==> config.mk <==
export PLATFORM = asap7
export DESIGN_NAME = rob_complete_arbiter
export DESIGN_NICKNAME = d
export VERILOG_FILES = /design/src/rtl/params_pkg.sv /design/src/rtl/rob_complete_arbiter.sv
export SDC_FILE = /design/constraint.sdc
export NUM_CORES = 1
export LEC_CHECK = 0
export ABC_AREA = 1
export BUFFER_PORTS_ARGS = -buffer_cell BUFx3_ASAP7_75t_R
export CAP_MARGIN = 15
export CORE_MARGIN = 0.5
export CORE_UTILIZATION = 25
export CORNER = TC
export DETAILED_ROUTE_END_ITERATION = 8
export PLACE_DENSITY = 0.44
export SKIP_CTS_REPAIR_TIMING = 1
export SYNTH_ARGS = -nofsm -noshare
export SYNTH_HDL_FRONTEND = slang
export SYNTH_SLANG_ARGS = --single-unit
==> constraint.sdc <==
# times in ps, capacitances in fF
create_clock -name clk_i -period 584 [get_ports clk_i]
set_clock_uncertainty 20 [all_clocks]
set_input_delay 58.4 -clock clk_i [delete_from_list [all_inputs] [get_ports clk_i]]
set_output_delay 58.4 -clock clk_i [all_outputs]
set_load 0.5 [all_outputs]
==> src/rtl/params_pkg.sv <==
// Project-wide widths shared by the ROB and the blocks that feed it.
package params_pkg;
    parameter int ROB_ENTRY_WIDTH = 6;
    parameter int DATA_WIDTH      = 32;
endpackage

==> src/rtl/rob_complete_arbiter.sv <==
// Buffers completions from several execute units and serialises them round-robin onto the ROB completion port.
// Optional per-source stall/grant counters are built when COMPLETE_ARB_STATS_EN is defined.
module rob_complete_arbiter #(
    parameter int NUM_SRC         = 3,
    parameter int FIFO_DEPTH      = 2,
    parameter int ROB_ENTRY_WIDTH = params_pkg::ROB_ENTRY_WIDTH,
    parameter int DATA_WIDTH      = params_pkg::DATA_WIDTH
) (
    input  logic                                      clk_i,
    input  logic                                      rst_i,
    input  logic                                      flush_i,
    input  logic [NUM_SRC-1:0]                        src_valid_i,
    output logic [NUM_SRC-1:0]                        src_ready_o,
    input  logic [NUM_SRC-1:0][ROB_ENTRY_WIDTH-1:0]   src_idx_i,
    input  logic [NUM_SRC-1:0][DATA_WIDTH-1:0]        src_data_i,
    input  logic [NUM_SRC-1:0]                        src_excp_i,
    output logic                                      complete_valid_o,
    output logic [ROB_ENTRY_WIDTH-1:0]                complete_idx_o,
    output logic [DATA_WIDTH-1:0]                     complete_data_o,
    output logic                                      complete_excp_o
`ifdef COMPLETE_ARB_STATS_EN
    ,
    output logic [NUM_SRC-1:0][31:0]                  stall_cnt_o,
    output logic [NUM_SRC-1:0][31:0]                  grant_cnt_o
`endif
);
    localparam int CNT_W = $clog2(FIFO_DEPTH + 1);
    localparam int PTR_W = (FIFO_DEPTH > 1) ? $clog2(FIFO_DEPTH) : 1;
    localparam int RR_W  = $clog2(NUM_SRC);
    localparam int ENT_W = ROB_ENTRY_WIDTH + DATA_WIDTH + 1;

    localparam logic [CNT_W-1:0] DEPTH_C  = CNT_W'(FIFO_DEPTH);
    localparam logic [CNT_W-1:0] CNT_ONE  = CNT_W'(1);
    localparam logic [PTR_W-1:0] PTR_LAST = PTR_W'(FIFO_DEPTH - 1);
    localparam logic [PTR_W-1:0] PTR_ONE  = PTR_W'(1);
    localparam logic [RR_W-1:0]  RR_LAST  = RR_W'(NUM_SRC - 1);
    localparam logic [RR_W-1:0]  RR_ONE   = RR_W'(1);

    logic [ENT_W-1:0]                 mem_q [NUM_SRC][FIFO_DEPTH];
    logic [NUM_SRC-1:0][CNT_W-1:0]    count_q, count_d;
    logic [NUM_SRC-1:0][PTR_W-1:0]    wr_ptr_q, wr_ptr_d;
    logic [NUM_SRC-1:0][PTR_W-1:0]    rd_ptr_q, rd_ptr_d;
    logic [RR_W-1:0]                  rr_q, rr_d;
    logic                             valid_q, valid_d;
    logic [ROB_ENTRY_WIDTH-1:0]       idx_q, idx_d;
    logic [DATA_WIDTH-1:0]            data_q, data_d;
    logic                             excp_q, excp_d;

    logic [NUM_SRC-1:0]               push;
    logic [NUM_SRC-1:0]               pop;
    logic                             grant;
    logic [RR_W-1:0]                  winner;
    logic [ENT_W-1:0]                 head;

    function automatic logic [PTR_W-1:0] ptr_inc(input logic [PTR_W-1:0] p);
        return (p == PTR_LAST) ? '0 : p + PTR_ONE;
    endfunction

    // No pass-through: readiness looks only at registered occupancy.
    always_comb begin
        src_ready_o = '0;
        push        = '0;
        for (int k = 0; k < NUM_SRC; k++) begin
            src_ready_o[k] = (count_q[k] < DEPTH_C) && !flush_i;
            push[k]        = src_valid_i[k] && src_ready_o[k];
        end
    end

    always_comb begin
        int c;
        grant  = 1'b0;
        winner = rr_q;
        c      = 0;
        for (int i = 0; i < NUM_SRC; i++) begin
            c = int'(rr_q) + i;
            if (c >= NUM_SRC) begin
                c = c - NUM_SRC;
            end
            if (!grant && !flush_i && (count_q[c] != '0)) begin
                grant  = 1'b1;
                winner = RR_W'(c);
            end
        end
        pop = '0;
        for (int k = 0; k < NUM_SRC; k++) begin
            pop[k] = grant && (winner == RR_W'(k));
        end
        head = mem_q[winner][rd_ptr_q[winner]];
    end

    always_comb begin
        count_d  = count_q;
        wr_ptr_d = wr_ptr_q;
        rd_ptr_d = rd_ptr_q;
        rr_d     = rr_q;
        valid_d  = grant;
        idx_d    = idx_q;
        data_d   = data_q;
        excp_d   = excp_q;
        if (flush_i) begin
            count_d  = '0;
            wr_ptr_d = '0;
            rd_ptr_d = '0;
        end else begin
            for (int k = 0; k < NUM_SRC; k++) begin
                if (push[k]) begin
                    wr_ptr_d[k] = ptr_inc(wr_ptr_q[k]);
                end
                if (pop[k]) begin
                    rd_ptr_d[k] = ptr_inc(rd_ptr_q[k]);
                end
                if (push[k] && !pop[k]) begin
                    count_d[k] = count_q[k] + CNT_ONE;
                end else if (!push[k] && pop[k]) begin
                    count_d[k] = count_q[k] - CNT_ONE;
                end
            end
            if (grant) begin
                rr_d   = (winner == RR_LAST) ? '0 : winner + RR_ONE;
                idx_d  = head[ENT_W-1 -: ROB_ENTRY_WIDTH];
                data_d = head[DATA_WIDTH:1];
                excp_d = head[0];
            end
        end
    end

    // Storage is not reset; occupancy alone decides what is valid.
    always_ff @(posedge clk_i) begin
        for (int k = 0; k < NUM_SRC; k++) begin
            if (push[k]) begin
                mem_q[k][wr_ptr_q[k]] <= {src_idx_i[k], src_data_i[k], src_excp_i[k]};
            end
        end
    end

    always_ff @(posedge clk_i or negedge rst_i) begin
        if (!rst_i) begin
            count_q  <= '0;
            wr_ptr_q <= '0;
            rd_ptr_q <= '0;
            rr_q     <= '0;
            valid_q  <= 1'b0;
            idx_q    <= '0;
            data_q   <= '0;
            excp_q   <= 1'b0;
        end else begin
            count_q  <= count_d;
            wr_ptr_q <= wr_ptr_d;
            rd_ptr_q <= rd_ptr_d;
            rr_q     <= rr_d;
            valid_q  <= valid_d;
            idx_q    <= idx_d;
            data_q   <= data_d;
            excp_q   <= excp_d;
        end
    end

    assign complete_valid_o = valid_q;
    assign complete_idx_o   = idx_q;
    assign complete_data_o  = data_q;
    assign complete_excp_o  = excp_q;

`ifdef COMPLETE_ARB_STATS_EN
    logic [NUM_SRC-1:0][31:0] stall_cnt_q, stall_cnt_d;
    logic [NUM_SRC-1:0][31:0] grant_cnt_q, grant_cnt_d;

    function automatic logic [31:0] sat_inc(input logic [31:0] v);
        return (v == 32'hFFFF_FFFF) ? v : v + 32'd1;
    endfunction

    always_comb begin
        stall_cnt_d = stall_cnt_q;
        grant_cnt_d = grant_cnt_q;
        for (int k = 0; k < NUM_SRC; k++) begin
            if (src_valid_i[k] && !src_ready_o[k]) begin
                stall_cnt_d[k] = sat_inc(stall_cnt_q[k]);
            end
            if (pop[k]) begin
                grant_cnt_d[k] = sat_inc(grant_cnt_q[k]);
            end
        end
    end

    // Statistics survive flush; only reset clears them.
    always_ff @(posedge clk_i or negedge rst_i) begin
        if (!rst_i) begin
            stall_cnt_q <= '0;
            grant_cnt_q <= '0;
        end else begin
            stall_cnt_q <= stall_cnt_d;
            grant_cnt_q <= grant_cnt_d;
        end
    end

    assign stall_cnt_o = stall_cnt_q;
    assign grant_cnt_o = grant_cnt_q;
`endif
endmodule
==> asap7_excerpts/config.mk <==
# Excerpt of asap7/config.mk
# A value set with ?= is a default, which the design's own settings replace.
export DONT_USE_CELLS          = *x1p*_ASAP7* *xp*_ASAP7*
export DONT_USE_CELLS          += SDF* ICG*
export MIN_ROUTING_LAYER       ?= M2
export MIN_CLK_ROUTING_LAYER   ?= M4
export MAX_ROUTING_LAYER       ?= M7
==> asap7_excerpts/tech.lef <==
# Excerpt of asap7/lef/asap7_tech_1x_201209.lef
LAYER M1
  TYPE ROUTING ;
  DIRECTION VERTICAL ;
  PITCH 0.036 ;
  WIDTH 0.018 ;
END M1
LAYER M2
  TYPE ROUTING ;
  DIRECTION HORIZONTAL ;
  WIDTH 0.018 ;
  PITCH 0.045 0.036 ;
END M2
LAYER M3
  TYPE ROUTING ;
  DIRECTION VERTICAL ;
  PITCH 0.036 ;
  WIDTH 0.018 ;
END M3
LAYER M4
  TYPE ROUTING ;
  DIRECTION HORIZONTAL ;
  PITCH 0.048 ;
  WIDTH 0.024 ;
END M4
LAYER M5
  TYPE ROUTING ;
  DIRECTION VERTICAL ;
  PITCH 0.048 ;
  WIDTH 0.024 ;
END M5
LAYER M6
  TYPE ROUTING ;
  DIRECTION HORIZONTAL ;
  PITCH 0.064 ;
  WIDTH 0.032 ;
END M6
LAYER M7
  TYPE ROUTING ;
  DIRECTION VERTICAL ;
  PITCH 0.064 ;
  WIDTH 0.032 ;
  TYPE ROUTING ;
  DIRECTION VERTICAL ;
END M7
# Excerpt of asap7/lef/asap7sc7p5t_28_R_1x_220121a.lef
SITE asap7sc7p5t
  CLASS CORE ;
  SIZE 0.054 BY 0.270 ;
END asap7sc7p5t
==> asap7_excerpts/setRC.tcl <==
# Excerpt of asap7/setRC.tcl
# kohm/um and fF/um, for estimates until the routed wires are extracted.
set_layer_rc -layer M2 -resistance 4.62311E-02 -capacitance 1.84542E-01
set_layer_rc -layer M3 -resistance 3.63251E-02 -capacitance 1.53955E-01
set_layer_rc -layer M4 -resistance 2.03083E-02 -capacitance 1.89434E-01
set_layer_rc -layer M5 -resistance 1.93005E-02 -capacitance 1.71593E-01
set_layer_rc -layer M6 -resistance 1.18619E-02 -capacitance 1.76146E-01
set_layer_rc -layer M7 -resistance 1.25311E-02 -capacitance 1.47030E-01
set_wire_rc -signal -resistance 3.23151E-02 -capacitance 1.73323E-01
set_wire_rc -clock -resistance 5.13971E-02 -capacitance 1.44549E-01
==> asap7_excerpts/cells.lib <==
/* An excerpt, not the whole library; the values are those that the flow read. It holds, for a
   selection of cell families, the type with the most instances after synthesis of the first run.
   Some cells of the worst setup path after synthesis of the first run are included. Some of that
   path's arcs have their delay table, with only the index points near the path's slews and loads.
   All files have the units and conditions of the first. Everything else is left out. */
/* asap7/lib/NLDM/asap7sc7p5t_AO_RVT_TT_nldm_211120.lib.gz */
library (asap7sc7p5t_AO_RVT_TT_nldm_211120) {
  delay_model : table_lookup;
  capacitive_load_unit (1,ff);
  leakage_power_unit : "1pW";
  time_unit : "1ps";
  voltage_unit : "1V";
  nom_temperature : 25;
  nom_voltage : 0.7;
  operating_conditions (PVT_0P7V_25C) {
    process : 1;
    temperature : 25;
    voltage : 0.7;
  }
  cell (AO21x1_ASAP7_75t_R) {
    area : 0.08748;
    leakage_power () {
      value : 121.333;
    }
    pin (Y) {
      direction : output;
      function : "(A1 * A2) + (B)";
    }
    pin (A1) {
      direction : input;
      capacitance : 0.556025;
    }
    pin (A2) {
      direction : input;
      capacitance : 0.57002;
    }
    pin (B) {
      direction : input;
      capacitance : 0.570737;
    }
  }
}
/* asap7/lib/NLDM/asap7sc7p5t_INVBUF_RVT_TT_nldm_220122.lib.gz */
library (asap7sc7p5t_INVBUF_RVT_TT_nldm_211120) {
  lu_table_template (delay_template_7x7_x1) {
    variable_1 : input_net_transition;
    variable_2 : total_output_net_capacitance;
  }
  cell (INVx2_ASAP7_75t_R) {
    area : 0.05832;
    pin (Y) {
      direction : output;
      function : "!A";
      timing () {
        related_pin : "A";
        timing_sense : negative_unate;
        timing_type : combinational;
        cell_rise (delay_template_7x7_x1) {
          index_1 ("10, 20, 40, 80, 160");
          index_2 ("1.44, 2.88, 5.76");
          values ( \
            "8.27935, 11.1874, 16.9408", \
            "11.0707, 14.8192, 20.7805", \
            "14.8689, 20.0835, 27.8112", \
            "20.0249, 27.2426, 38.1003", \
            "27.0267, 36.9854, 52.263" \
          );
        }
      }
    }
    pin (A) {
      direction : input;
      capacitance : 1.19281;
    }
  }
}
/* asap7/lib/NLDM/asap7sc7p5t_OA_RVT_TT_nldm_211120.lib.gz */
library (asap7sc7p5t_OA_RVT_TT_nldm_211120) {
  lu_table_template (delay_template_7x7_x1) {
    variable_1 : input_net_transition;
    variable_2 : total_output_net_capacitance;
  }
  cell (OAI21x1_ASAP7_75t_R) {
    area : 0.11664;
    leakage_power () {
      value : 140.085;
    }
    pin (Y) {
      direction : output;
      function : "(!A1 * !A2) + (!B)";
      timing () {
        related_pin : "A2";
        timing_sense : negative_unate;
        timing_type : combinational;
        cell_rise (delay_template_7x7_x1) {
          index_1 ("10, 20, 40");
          index_2 ("0.72, 1.44");
          values ( \
            "11.6909, 14.5349", \
            "14.1583, 17.2087", \
            "17.7709, 21.4119" \
          );
        }
      }
    }
    pin (A1) {
      direction : input;
      capacitance : 1.1124;
    }
    pin (A2) {
      direction : input;
      capacitance : 0.952497;
    }
    pin (B) {
      direction : input;
      capacitance : 1.25069;
    }
  }
}
/* asap7/lib/NLDM/asap7sc7p5t_SEQ_RVT_TT_nldm_220123.lib */
library (asap7sc7p5t_SEQ_RVT_TT_nldm_220123) {
  lu_table_template (delay_template_7x7) {
    variable_1 : input_net_transition;
    variable_2 : total_output_net_capacitance;
  }
  cell (DFFASRHQNx1_ASAP7_75t_R) {
    area : 0.37908;
    pin (QN) {
      direction : output;
      function : "IQN";
      timing () {
        related_pin : "CLK";
        timing_sense : non_unate;
        timing_type : rising_edge;
        cell_fall (delay_template_7x7) {
          index_1 ("5, 10, 20");
          index_2 ("1.44, 2.88, 5.76");
          values ( \
            "58.133, 67.2161, 80.6453", \
            "59.8579, 68.9454, 82.3745", \
            "63.2169, 72.3062, 85.7377" \
          );
        }
      }
    }
    pin (CLK) {
      direction : input;
      capacitance : 0.462899;
    }
    pin (D) {
      direction : input;
      capacitance : 0.561679;
    }
    pin (RESETN) {
      direction : input;
      capacitance : 0.73979;
    }
    pin (SETN) {
      direction : input;
      capacitance : 1.07945;
    }
    ff (IQN,IQNN) {
      clear : "!SETN";
      clocked_on : "CLK";
      next_state : "!D";
      preset : "!RESETN";
    }
  }
  cell (DFFHQNx1_ASAP7_75t_R) {
    area : 0.2916;
    leakage_power () {
      value : 229.737;
    }
    pin (QN) {
      direction : output;
      function : "IQN";
    }
    pin (CLK) {
      direction : input;
      capacitance : 0.474736;
    }
    pin (D) {
      direction : input;
      capacitance : 0.558822;
    }
    ff (IQN,IQNN) {
      clocked_on : "CLK";
      next_state : "!D";
    }
  }
}
/* asap7/lib/NLDM/asap7sc7p5t_SIMPLE_RVT_TT_nldm_211120.lib.gz */
library (asap7sc7p5t_SIMPLE_RVT_TT_nldm_211120) {
  lu_table_template (delay_template_7x7_x1) {
    variable_1 : input_net_transition;
    variable_2 : total_output_net_capacitance;
  }
  cell (NAND2x1_ASAP7_75t_R) {
    area : 0.08748;
    leakage_power () {
      value : 91.2355;
    }
    pin (Y) {
      direction : output;
      function : "(!A) + (!B)";
    }
    pin (A) {
      direction : input;
      capacitance : 0.990183;
    }
    pin (B) {
      direction : input;
      capacitance : 0.990331;
    }
  }
  cell (NAND2x2_ASAP7_75t_R) {
    area : 0.1458;
    pin (Y) {
      direction : output;
      function : "(!A) + (!B)";
      timing () {
        related_pin : "A";
        timing_sense : negative_unate;
        timing_type : combinational;
        cell_rise (delay_template_7x7_x1) {
          index_1 ("40, 80");
          index_2 ("2.88, 5.76");
          values ( \
            "25.2834, 32.0861", \
            "34.6813, 43.8463" \
          );
        }
      }
    }
    pin (A) {
      direction : input;
      capacitance : 1.92205;
    }
    pin (B) {
      direction : input;
      capacitance : 2.03952;
    }
  }
  cell (NOR2x1_ASAP7_75t_R) {
    area : 0.08748;
    leakage_power () {
      value : 82.0628;
    }
    pin (Y) {
      direction : output;
      function : "(!A * !B)";
    }
    pin (A) {
      direction : input;
      capacitance : 1.00136;
    }
    pin (B) {
      direction : input;
      capacitance : 1.01718;
    }
  }
}
[Use of the excerpt's cells after synthesis of the first run]
Cells by type
  NOR2x1: count 323, total area 28.256 um2
  DFFHQNx1: count 234, total area 68.234 um2
  NAND2x1: count 228, total area 19.945 um2
  AO21x1: count 164, total area 14.347 um2
  OAI21x1: count 157, total area 18.312 um2
  DFFASRHQNx1: count 54, total area 20.470 um2
  INVx2: count 5, total area 0.292 um2
  NAND2x2: count 4, total area 0.583 um2
  types not in the excerpt (19): count 486, total area 41.159 um2
  all cells: count 1655, total area 211.600 um2

[Slew, load and delay along the worst setup path after synthesis of the first run]
No wires, ideal clock.
Start of the path
  kind: register -> register
  clock arrival at the launching flip-flop: 0.0 ps
Arc by arc
  DFFASRHQNx1: arc CLK to QN, transitions rise to fall, slew at the input 0.0 ps, fanout 5, load capacitance 5.11 fF, cell delay 75.9 ps
  INVx2: arc A to Y, transitions fall to rise, slew at the input 52.3 ps, fanout 5, load capacitance 4.80 fF, cell delay 28.1 ps
  NOR2x1: arc B to Y, transitions rise to fall, slew at the input 33.0 ps, fanout 4, load capacitance 4.04 fF, cell delay 28.0 ps
  NAND2x1: arc B to Y, transitions fall to rise, slew at the input 33.8 ps, fanout 1, load capacitance 0.99 fF, cell delay 18.0 ps
  NAND2x1: arc A to Y, transitions rise to fall, slew at the input 20.1 ps, fanout 1, load capacitance 1.01 fF, cell delay 11.7 ps
  NOR2x1: arc B to Y, transitions fall to rise, slew at the input 13.3 ps, fanout 2, load capacitance 1.93 fF, cell delay 15.7 ps
  NOR2x1: arc A to Y, transitions rise to fall, slew at the input 21.9 ps, fanout 1, load capacitance 2.04 fF, cell delay 19.0 ps
  NAND2x2: arc B to Y, transitions fall to rise, slew at the input 21.4 ps, fanout 5, load capacitance 6.19 fF, cell delay 24.2 ps
  NOR2x2: arc B to Y, transitions rise to fall, slew at the input 37.6 ps, fanout 2, load capacitance 2.32 fF, cell delay 17.5 ps
  INVx2: arc A to Y, transitions fall to rise, slew at the input 20.1 ps, fanout 1, load capacitance 1.25 fF, cell delay 10.6 ps
  OAI21x1: arc B to Y, transitions rise to fall, slew at the input 11.3 ps, fanout 4, load capacitance 7.00 fF, cell delay 28.4 ps
  NAND2x2: arc A to Y, transitions fall to rise, slew at the input 48.1 ps, fanout 5, load capacitance 4.11 fF, cell delay 30.3 ps
  NOR2x1: arc B to Y, transitions rise to fall, slew at the input 33.2 ps, fanout 2, load capacitance 1.75 fF, cell delay 19.3 ps
  AOI21x1: arc B to Y, transitions fall to rise, slew at the input 23.1 ps, fanout 3, load capacitance 2.46 fF, cell delay 22.9 ps
  BUFx6f: arc A to Y, transitions rise to rise, slew at the input 31.0 ps, fanout 10, load capacitance 9.88 fF, cell delay 28.0 ps
  BUFx6f: arc A to Y, transitions rise to rise, slew at the input 19.2 ps, fanout 10, load capacitance 11.12 fF, cell delay 25.8 ps
  OAI21x1: arc A1 to Y, transitions rise to fall, slew at the input 20.6 ps, fanout 1, load capacitance 0.95 fF, cell delay 11.4 ps
  OAI21x1: arc A2 to Y, transitions fall to rise, slew at the input 18.4 ps, fanout 1, load capacitance 0.56 fF, cell delay 13.1 ps
At the end point
  arrival: 427.7 ps
  data required time: 539.2 ps
  slack: 111.4 ps

==> results.tsv, run 1 <==
stage	metric	value	unit
cells_and_area	commonest non-fill, non-tap cell in the layout	BUFx2	
sta	max-slew violations	0	
synthesis	sequential share of the synthesized area	0.4192	
cts	H-tree levels	1	
routing	Routed WL	5850	um
routing	TritonRoute pass-1 iters	4	
critical_path	crit-path most repeated cell	NOR2x1	
cts	CTS tree	built	
routing	WL M2	2612	um
routing	DR iter-0 viols	209	
synthesis	Compound-Gate Fraction of Synth Area	0.2000	
grt	vias in the first global route	13190	
cts	Sink Count	288	
critical_path	worst path cell trace	INVx2 > NOR2x1 > NAND2x1 > NAND2x1 > NOR2x1 > NOR2x1 > NAND2x2 > NOR2x1 > INVx1 > OAI21x1 > BUFx10 > NAND3x1 > AOI21x1 > OR3x1 > NAND2x1	
floorplanning	Core Region	839.3	um2
sta	Worst-Margin Slew	243.7	ps
sta	Max-slew headroom	0.2385	
grt	global-route wire length before repair	8174	um
placed_design	Port Buffers	165	
cells_and_area	Area Growth Syn to Fin	25.31	%
synthesis	post-synthesis adder-cell area fraction	0	
sta	unrepaired setup endpoints after global routing	false	
critical_path	CP max FO	47	
critical_path	type of element launching the critical path	flip-flop	
grt	Overflow after GRT	0	
sta	Final TNS setup	0	ps
cells_and_area	commonest non-fill, non-tap cells in the layout	BUFx2, NOR2x1, DFFHQNx1, NAND2x1, BUFx3	
sta	final setup vio count	0	
critical_path	CP endpoint kind	flip-flop	
cells_and_area	Ant. Diodes	0	
sta	Period minus WS final	546.3	ps
sta	smallest hold slack	1.546	ps
cells_and_area	fraction of layout cells with a size suffix above 1	0.2999	
routing	routed length on M3	2842	um
cts	CTS Buffer Depth	3	
floorplanning	Die H	30.09	um
floorplanning	Chip Width	30.09	um
run_status	status	completed	
synthesis	xor-xnor portion of the synthesized cell area	0.003032	
cts	insertion delay to the later sink of the worst-skew pair	92	ps
placed_design	Routability Congestion	0.5372	
cts	Root Buffer Master	BUFx8	
flow_run	max-cap violation count	0	
critical_path	max incr delay on CP	83	ps
critical_path	Setup CP Type	reg -> reg	
cells_and_area	fin nets	2301	
routing	drc violations	0	
sta	f_max	1830	MHz
synthesis	syn avg cell area	0.1279	um2
routing	routed wl M4	289	um
synthesis	Mapped Area	211.6	um2
critical_path	FF-to-FF setup slack	38	ps
critical_path	critical path required time	636	ps
routing	total number of vias	15700	
min_path	Hold/Removal Path Class	in -> async	
grt	total track usage	0.07527	
routing	vias per cell	6.386	
sta	period utilization	0.9355	
synthesis	Mapped Cells	1655	
floorplanning	FP Rows	107	
floorplanning	total die area	905.5	um2
floorplanning	I/O pin cnt	166	
critical_path	WP data arrival	598	ps
synthesis	Seq cells post-synth	288	
cts	clock transition at the registers of the reported paths	17	ps
synthesis	simple-gate share of the synthesized area	0.3038	
synthesis	largest family of logic cells by synthesized area	simple AND/OR/NAND/NOR gates	
synthesis	number of synthesis warnings	2	
sta	Final Hold Viols	0	
grt	largest net degree at the start of global routing	65	
critical_path	slowest CP cell	DFFASRHQNx1	
placed_design	post-detail-place hpwl	3743	um
synthesis	number of distinct library cells after synthesis	27	
routing	DR WL/cell	2.379	um
cells_and_area	Filler Cells Inserted	4054	
routing	ANT nets after route	0	
floorplanning	Initial Util	0.2521	
cts	Num CTS Buffers	19	
==> cell type report <==
| cell class | instances | area [um2] | share of cell area |
|---|---|---|---|
| Multi-Input combinational cell | 1111 | 107.2 | 0.4044 |
| Sequential cell | 288 | 88.70 | 0.3345 |
| Timing Repair Buffer | 559 | 44.86 | 0.1692 |
| Tap cell | 268 | 7.815 | 0.02947 |
| Clock buffer | 28 | 6.926 | 0.02612 |
| Inverter | 145 | 6.444 | 0.02430 |
| Tie cell | 54 | 2.362 | 0.008907 |
| Clock inverter | 6 | 0.8165 | 0.003079 |
==> state kept, by name (all words and copies together), names as in the netlist <==
name,cells
complete_excp_o,1
wr_ptr_q,3
count_q,6
mem_q,234
rd_ptr_q,3
rr_q,2
complete_idx_o,6
complete_data_o,32
complete_valid_o,1
==> metal layers <==
layer | up-vias | share of wire | track usage
M1 | 6251 | - | -
M2 | 8776 | 0.45 | 0.1865
M3 | 560 | 0.49 | 0.1504
M4 | 116 | 0.049 | 0.01621
M5 | 0 | 0.018 | 0.01238
M6 | 0 | 0 | 0
M7 | - | 0 | 0
==> worst max-delay path, delay by kind of cell, from the launching register on <==
family | cells | cell delay [ps]
simple gates | 10 | 246
buf+inv | 3 | 104
flops | 1 | 83
compound gates | 2 | 60
==> path summary, 6_finish.rpt <==
path / start / to / cells after the start
max: rr_q[0] / count_q[0] / 15
min: rst_i / complete_data_o[30] / 3
max reg2reg: rr_q[0] / count_q[0] / 15
min reg2reg: mem_q[2][27] / mem_q[2][27] / 1
max in group asynchronous: rst_i / complete_data_o[21] / 4
min in group clk_i: src_data_i[85] / mem_q[2][22] / 5
==> synth_stat cells, drive strengths merged <==
library cell | number | area (um2)
OAI21 | 157 | 18.31
DFFHQN | 234 | 68.23
NAND3 | 32 | 5.263
INV | 145 | 6.415
AOI21 | 50 | 5.832
NAND2 | 232 | 20.53
AND2 | 7 | 0.6124
OR3 | 46 | 4.024
XOR2 | 4 | 0.6415
NOR3 | 2 | 0.3208
OA21 | 36 | 3.674
AND3 | 51 | 4.461
AO21 | 164 | 14.35
NOR2 | 328 | 28.99
BUF | 110 | 9.200
TIEHI | 1 | 0.04374
DFFASRHQN | 54 | 20.47
AOI22 | 1 | 0.1458
OR2 | 1 | 0.08748
==> logic make-up after synthesis <==
family / Yosys count
simple gates: 699
compound gates: 408
flops: 288
buf+inv: 255
xor+xnor: 4
other cells: 1
==> metrics by stage <==
| step | utilization | instances | cell area, um2 | setup slack (ps) |
|---|---|---|---|---|
| 2_1_floorplan | - | 1708 | 213.9 | 111.4 |
| 3_3_place_gp | 0.2760 | 2072 | 231.7 | 47.68 |
| 3_5_place_dp | 0.2760 | 2072 | 231.7 | 44.03 |
| 4_1_cts | 0.2853 | 2106 | 239.4 | 42.89 |
| 5_1_grt | 0.3159 | 2459 | 265.2 | 19.12 |
| 6_report | 0.3159 | 2459 | 265.2 | 37.67 |
Power of run 1 is left out: the tool's default activity adds up to more than one toggle a clock period on the data nets, which glitch-free logic cannot reach.
==> run 2: changes to the inputs <==
Settings changed: CORE_UTILIZATION 25 to 35, PLACE_DENSITY 0.44 to 0.55.
==> run 2 against run 1 <==
Compared with the run above: worst hold slack improved by 1.6 ps; sequential share of layout area up 1.4 points; utilization grew 11 points; die area fell by 28%; setup slack better by 9.5 ps; non-clock buffer count decreased by 102.
==> results.tsv, run 2 (synthesis gave the netlist of run 1 again) <==
stage	metric	value	unit	change
run_status	status	completed		
cells_and_area	fraction of layout cells with a size suffix above 1	0.2650		-0.03489
sta	final setup vio count	0		unchanged
critical_path	worst path cell trace	INVx2 > NOR2x1 > NAND2x1 > NAND2x1 > NOR2x1 > NOR2x1 > NAND2x2 > NOR2x1 > INVx1 > OAI21x1 > BUFx3 > NAND3x1 > AOI21x1 > OR3x1 > NAND2x1		
routing	DR WL/cell	2.245	um	-5.6%
routing	routed wl M4	287	um	-0.69%
cells_and_area	fin nets	2198		-4.5%
cells_and_area	Area Growth Syn to Fin	20.20	%	
cells_and_area	area taken by multi-input logic gates	107.2	um2	unchanged
critical_path	WP data arrival	587	ps	-11 ps
critical_path	WP buf/inv	3		unchanged
cts	CTS Buffer Depth	3		unchanged
critical_path	CP max FO	17		-64%
cts	Root Buffer Master	BUFx8		
sta	unrepaired setup endpoints after global routing	false		
cells_and_area	commonest non-fill, non-tap cell in the layout	NOR2x1		
floorplanning	Chip Width	25.59	um	-15%
sta	Final TNS setup	0	ps	unchanged
sta	Worst-Margin Slew	225.3	ps	-18.34 ps
cts	CTS tree	built		
critical_path	max incr delay on CP	88	ps	+4 ps
sta	Period minus WS final	536.9	ps	-9.479 ps
critical_path	Setup CP Type	reg -> reg		
grt	total track usage	0.09226		+0.01699
critical_path	crit-path most repeated cell	NOR2x1		
critical_path	type of element launching the critical path	flip-flop		
cts	insertion delay to the later sink of the worst-skew pair	88	ps	-4 ps
sta	Final Hold Viols	0		unchanged
grt	vias in the first global route	13100		-0.64%
routing	TritonRoute pass-1 iters	4		unchanged
routing	Routed WL	5090	um	-13%
critical_path	CP top delay family	simple AND/OR/NAND/NOR gates		
cells_and_area	commonest non-fill, non-tap cells in the layout	NOR2x1, BUFx2, DFFHQNx1, NAND2x1, BUFx3		
routing	DR iter-0 viols	210		+0.48%
floorplanning	FP Rows	90		-16%
routing	WL M2	2204	um	-16%
routing	routed length on M3	2484	um	-13%
floorplanning	Initial Util	0.3552		+0.1031
cells_and_area	Ant. Diodes	0		unchanged
min_path	Hold/Removal Path Class	in -> reg		
placed_design	Port Buffers	165		unchanged
sta	max-slew violations	0		unchanged
sta	f_max	1863	MHz	+1.8%
sta	Max-slew headroom	0.2958		+0.05732
critical_path	CP endpoint kind	flip-flop		
critical_path	critical path required time	634	ps	-2 ps
flow_run	max-cap violation count	0		unchanged
min_path	hold path depth	4		
cts	H-tree levels	1		unchanged
grt	largest net degree at the start of global routing	68		+4.6%
cells_and_area	Filler Cells Inserted	3106		-23%
critical_path	Critical Path Stages	15		unchanged
critical_path	FF-to-FF path depth	15		unchanged
routing	ANT nets after route	0		unchanged
routing	total number of vias	15220		-3.1%
sta	period utilization	0.9193		-0.01623
cts	Num CTS Buffers	18		-1
cts	Sink Count	288		unchanged
grt	Overflow after GRT	0		unchanged
routing	drc violations	0		unchanged
routing	vias per cell	6.713		+5.1%
floorplanning	I/O pin cnt	166		unchanged
floorplanning	Core Region	595.7	um2	-29%
floorplanning	total die area	654.7	um2	-28%
cells_and_area	FF/Latch Area	88.70	um2	unchanged
placed_design	Routability Congestion	0.5430		+1.1%
cells_and_area	Largest register FFs	234		unchanged
cts	clock transition at the registers of the reported paths	18	ps	about the same
placed_design	post-detail-place hpwl	3346	um	-11%
critical_path	slowest CP cell	DFFASRHQNx1		
grt	global-route wire length before repair	7437	um	-9.0%
floorplanning	Die H	25.59	um	-15%
==> run 2: cell count changes in the layout (fill, tap and decap cells not counted), sizes merged <==
cell | previous run | this run
BUF | 587 | 484
INV | 150 | 149
==> run 2: final timing paths <==
kind	startpoint	to	slack, ps
max	rr_q[1]	count_q[0]	47
min	src_data_i[7]	mem_q[0][47]	3
max reg2reg	rr_q[1]	count_q[0]	47
min reg2reg	mem_q[2][6]	mem_q[2][6]	32
max in group asynchronous	rst_i	complete_data_o[4]	449
min in group asynchronous	rst_i	complete_data_o[6]	9
==> run 2: routing by layer <==
metal | up-vias | share of wire | track usage
M6 | 0 | 0 | 0
M2 | 8423 | 0.43 | 0.2263
M3 | 632 | 0.49 | 0.1892
M4 | 120 | 0.056 | 0.01662
M5 | 0 | 0.022 | 0.01552
M7 | - | 0 | 0
M1 | 6044 | - | -
==> run 2: final cells by class <==
cell class,instances,area share
Multi-Input combinational cell,1111,0.4216
Sequential cell,288,0.3488
Timing Repair Buffer,457,0.1451
Clock buffer,27,0.02666
Inverter,145,0.02528
Tap cell,180,0.02064
Tie cell,54,0.009287
Clock inverter,5,0.002637
==> run 2: worst min-delay path, delay by kind of cell <==
| family | cells | cell delay, ps |
|---|---|---|
| buf+inv | 3 | 48 |
| compound gates | 1 | 20 |
==> run 2: stage by stage <==
| stage | setup WS (ps) | instance area, um2 | util | hold WS, ps | cells |
|---|---|---|---|---|---|
| floorplan | 111.4 | 213.9 | - | 17.24 | 1708 |
| global placement | 53.44 | 228.6 | 0.3837 | 32.05 | 1984 |
| detailed placement | 44.87 | 228.6 | 0.3837 | 32.65 | 1984 |
| CTS | 48.81 | 236.0 | 0.3962 | -34.88 | 2016 |
| global route | 22.47 | 254.3 | 0.4269 | -0.4682 | 2267 |
| finish | 47.15 | 254.3 | 0.4269 | 3.108 | 2267 |
Power of run 2 is left out for the same reason.
==> run 3: changes to the inputs <==
Settings changed: PLACE_DENSITY 0.55 to default.
==> run 3 against run 2 <==
Compared with the run above: via count down 0.14%; routed wire length increased by 2.1%; clock-buffer cell count rose by 2; largest cell class unchanged; design area about the same; highest routed layer unchanged; non-clock buffer count is 9 higher; critical path type unchanged; critical path depth decreased by 1; critical endpoint is now complete_data_o[25]; first-iteration DRC count fell by 10%; cell count grew 0.40%; setup slack got worse by 24 ps.
==> results.tsv, run 3 (synthesis gave the netlist of run 1 again) <==
stage	metric	value	unit	change
cells_and_area	fin nets	2207		+0.41%
cells_and_area	Area Growth Syn to Fin	20.28	%	about the same
cts	Num CTS Buffers	18		unchanged
sta	Worst-Margin Slew	209.7	ps	-15.64 ps
sta	period utilization	0.9601		+0.04081
sta	Final TNS setup	0	ps	unchanged
critical_path	max incr delay on CP	88	ps	about the same
floorplanning	Initial Util	0.3552		unchanged
min_path	Hold/Removal Path Class	in -> reg		
floorplanning	Chip Width	25.59	um	unchanged
critical_path	CP max FO	49		+32
cells_and_area	commonest non-fill, non-tap cell in the layout	NOR2x1		
placed_design	Port Buffers	165		unchanged
grt	Overflow after GRT	0		unchanged
cells_and_area	Ant. Diodes	0		unchanged
placed_design	Routability Congestion	0.5552		+2.2%
routing	drc violations	0		unchanged
cells_and_area	fraction of layout cells with a size suffix above 1	0.2681		+0.003156
grt	largest net degree at the start of global routing	68		unchanged
critical_path	critical path required time	643	ps	+9 ps
cts	Sink Count	288		unchanged
grt	total track usage	0.09388		+0.001622
cts	CTS Buffer Depth	3		unchanged
cts	H-tree levels	1		unchanged
routing	DR WL/cell	2.283	um	+1.7%
placed_design	post-detail-place hpwl	3280	um	-2.0%
routing	vias per cell	6.677		-0.54%
floorplanning	Die H	25.59	um	unchanged
cells_and_area	Filler Cells Inserted	3026		-2.6%
critical_path	Setup CP Type	reg -> reg		
sta	Max-slew headroom	0.3447		+0.04889
critical_path	CP top delay family	simple AND/OR/NAND/NOR gates		
routing	total number of vias	15200		-0.14%
critical_path	worst path cell trace	XOR2x2 > INVx2 > NAND2x1 > NAND3x1 > NOR2x2 > NOR2x1 > INVx1 > AOI21x1 > BUFx4 > NOR2x1 > OAI21x1 > OAI21x1 > NOR2x1 > OAI21x1		
routing	DR iter-0 viols	188		-10%
flow_run	max-cap violation count	0		unchanged
critical_path	type of element launching the critical path	flip-flop		
cts	clock transition at the registers of the reported paths	20	ps	+2 ps
routing	ANT nets after route	0		unchanged
critical_path	WP buf/inv	3		unchanged
critical_path	WP data arrival	619	ps	+33 ps
run_status	status	completed		
sta	f_max	1784	MHz	-4.3%
routing	TritonRoute pass-1 iters	4		unchanged
sta	Final Hold Viols	0		unchanged
floorplanning	Core Region	595.7	um2	unchanged
sta	Period minus WS final	560.7	ps	+23.83 ps
cells_and_area	Largest register FFs	234		unchanged
cts	insertion delay to the later sink of the worst-skew pair	89	ps	about the same
cts	CTS tree	built		
grt	global-route wire length before repair	7541	um	+1.4%
sta	unrepaired setup endpoints after global routing	false		
grt	vias in the first global route	13120		+0.11%
sta	smallest hold slack	2.447	ps	-0.6608 ps
critical_path	slowest CP cell	DFFASRHQNx1		
routing	Routed WL	5197	um	+2.1%
floorplanning	I/O pin cnt	166		unchanged
critical_path	CP endpoint kind	flip-flop		
cells_and_area	commonest non-fill, non-tap cells in the layout	NOR2x1, BUFx2, DFFHQNx1, NAND2x1, BUFx3		
floorplanning	FP Rows	90		unchanged
sta	final setup vio count	0		unchanged
sta	max-slew violations	0		unchanged
cts	Root Buffer Master	BUFx8		
floorplanning	total die area	654.7	um2	unchanged
[run 3: cell types whose count changed in the layout (fill, tap and decap cells not counted), moves of 2 or more]
cell / previous run / this run
BUFx10: 0 / 2
INVx3: 3 / 1
BUFx2: 254 / 269
BUFx6f: 10 / 8
BUFx3: 196 / 192
[run 3: metrics by stage]
step | instance area [um2] | cells | setup WS (ps) | utilization
4_1_cts | 235.2 | 2011 | 28.63 | 0.3948
3_5_place_dp | 228.0 | 1979 | 37.26 | 0.3828
2_1_floorplan | 213.9 | 1708 | 111.4 | -
5_1_grt | 254.5 | 2276 | 3.971 | 0.4272
3_3_place_gp | 228.0 | 1979 | 44.19 | 0.3828
6_report | 254.5 | 2276 | 23.32 | 0.4272
[run 3: layout make-up]
| cell class | count | area, um2 | share of cell area |
|---|---|---|---|
| Tap cell | 180 | 5.249 | 0.02062 |
| Sequential cell | 288 | 88.70 | 0.3485 |
| Multi-Input combinational cell | 1111 | 107.2 | 0.4213 |
| Timing Repair Buffer | 466 | 37.38 | 0.1469 |
| Clock inverter | 3 | 0.2770 | 0.001088 |
| Clock buffer | 29 | 6.882 | 0.02704 |
| Inverter | 145 | 6.430 | 0.02526 |
| Tie cell | 54 | 2.362 | 0.009280 |
[run 3: worst min-delay path: stages]
cell,delay (ps)
BUFx2,15
BUFx3,18
AND3x1,17
AO21x1,17
[run 3: path summary, 6_finish.rpt]
| kind | startpoint | end | slack, ps | depth (start not counted) |
|---|---|---|---|---|
| worst max-delay path | rr_q[1] | complete_data_o[25] | 23 | 14 |
| max in group asynchronous | rst_i | complete_data_o[1] | 442 | 4 |
| worst min-delay path | src_idx_i[2] | mem_q[0][35] | 2 | 4 |
| worst max register to register | rr_q[1] | complete_data_o[25] | 23 | 14 |
| min in group asynchronous | rst_i | complete_data_o[6] | 11 | 3 |
| worst min register to register | mem_q[2][13] | mem_q[2][13] | 32 | 1 |
[run 3: routing by layer]
| metal | up-vias | GRT usage | wire, um |
|---|---|---|---|
| M1 | 6062 | - | - |
| M2 | 8343 | 0.2237 | 2129 |
| M3 | 671 | 0.1961 | 2607 |
| M4 | 121 | 0.01776 | 346 |
| M5 | 0 | 0.01743 | 113 |
| M6 | 0 | 0 | 0 |
| M7 | - | 0 | 0 |
Power of run 3 is left out for the same reason.
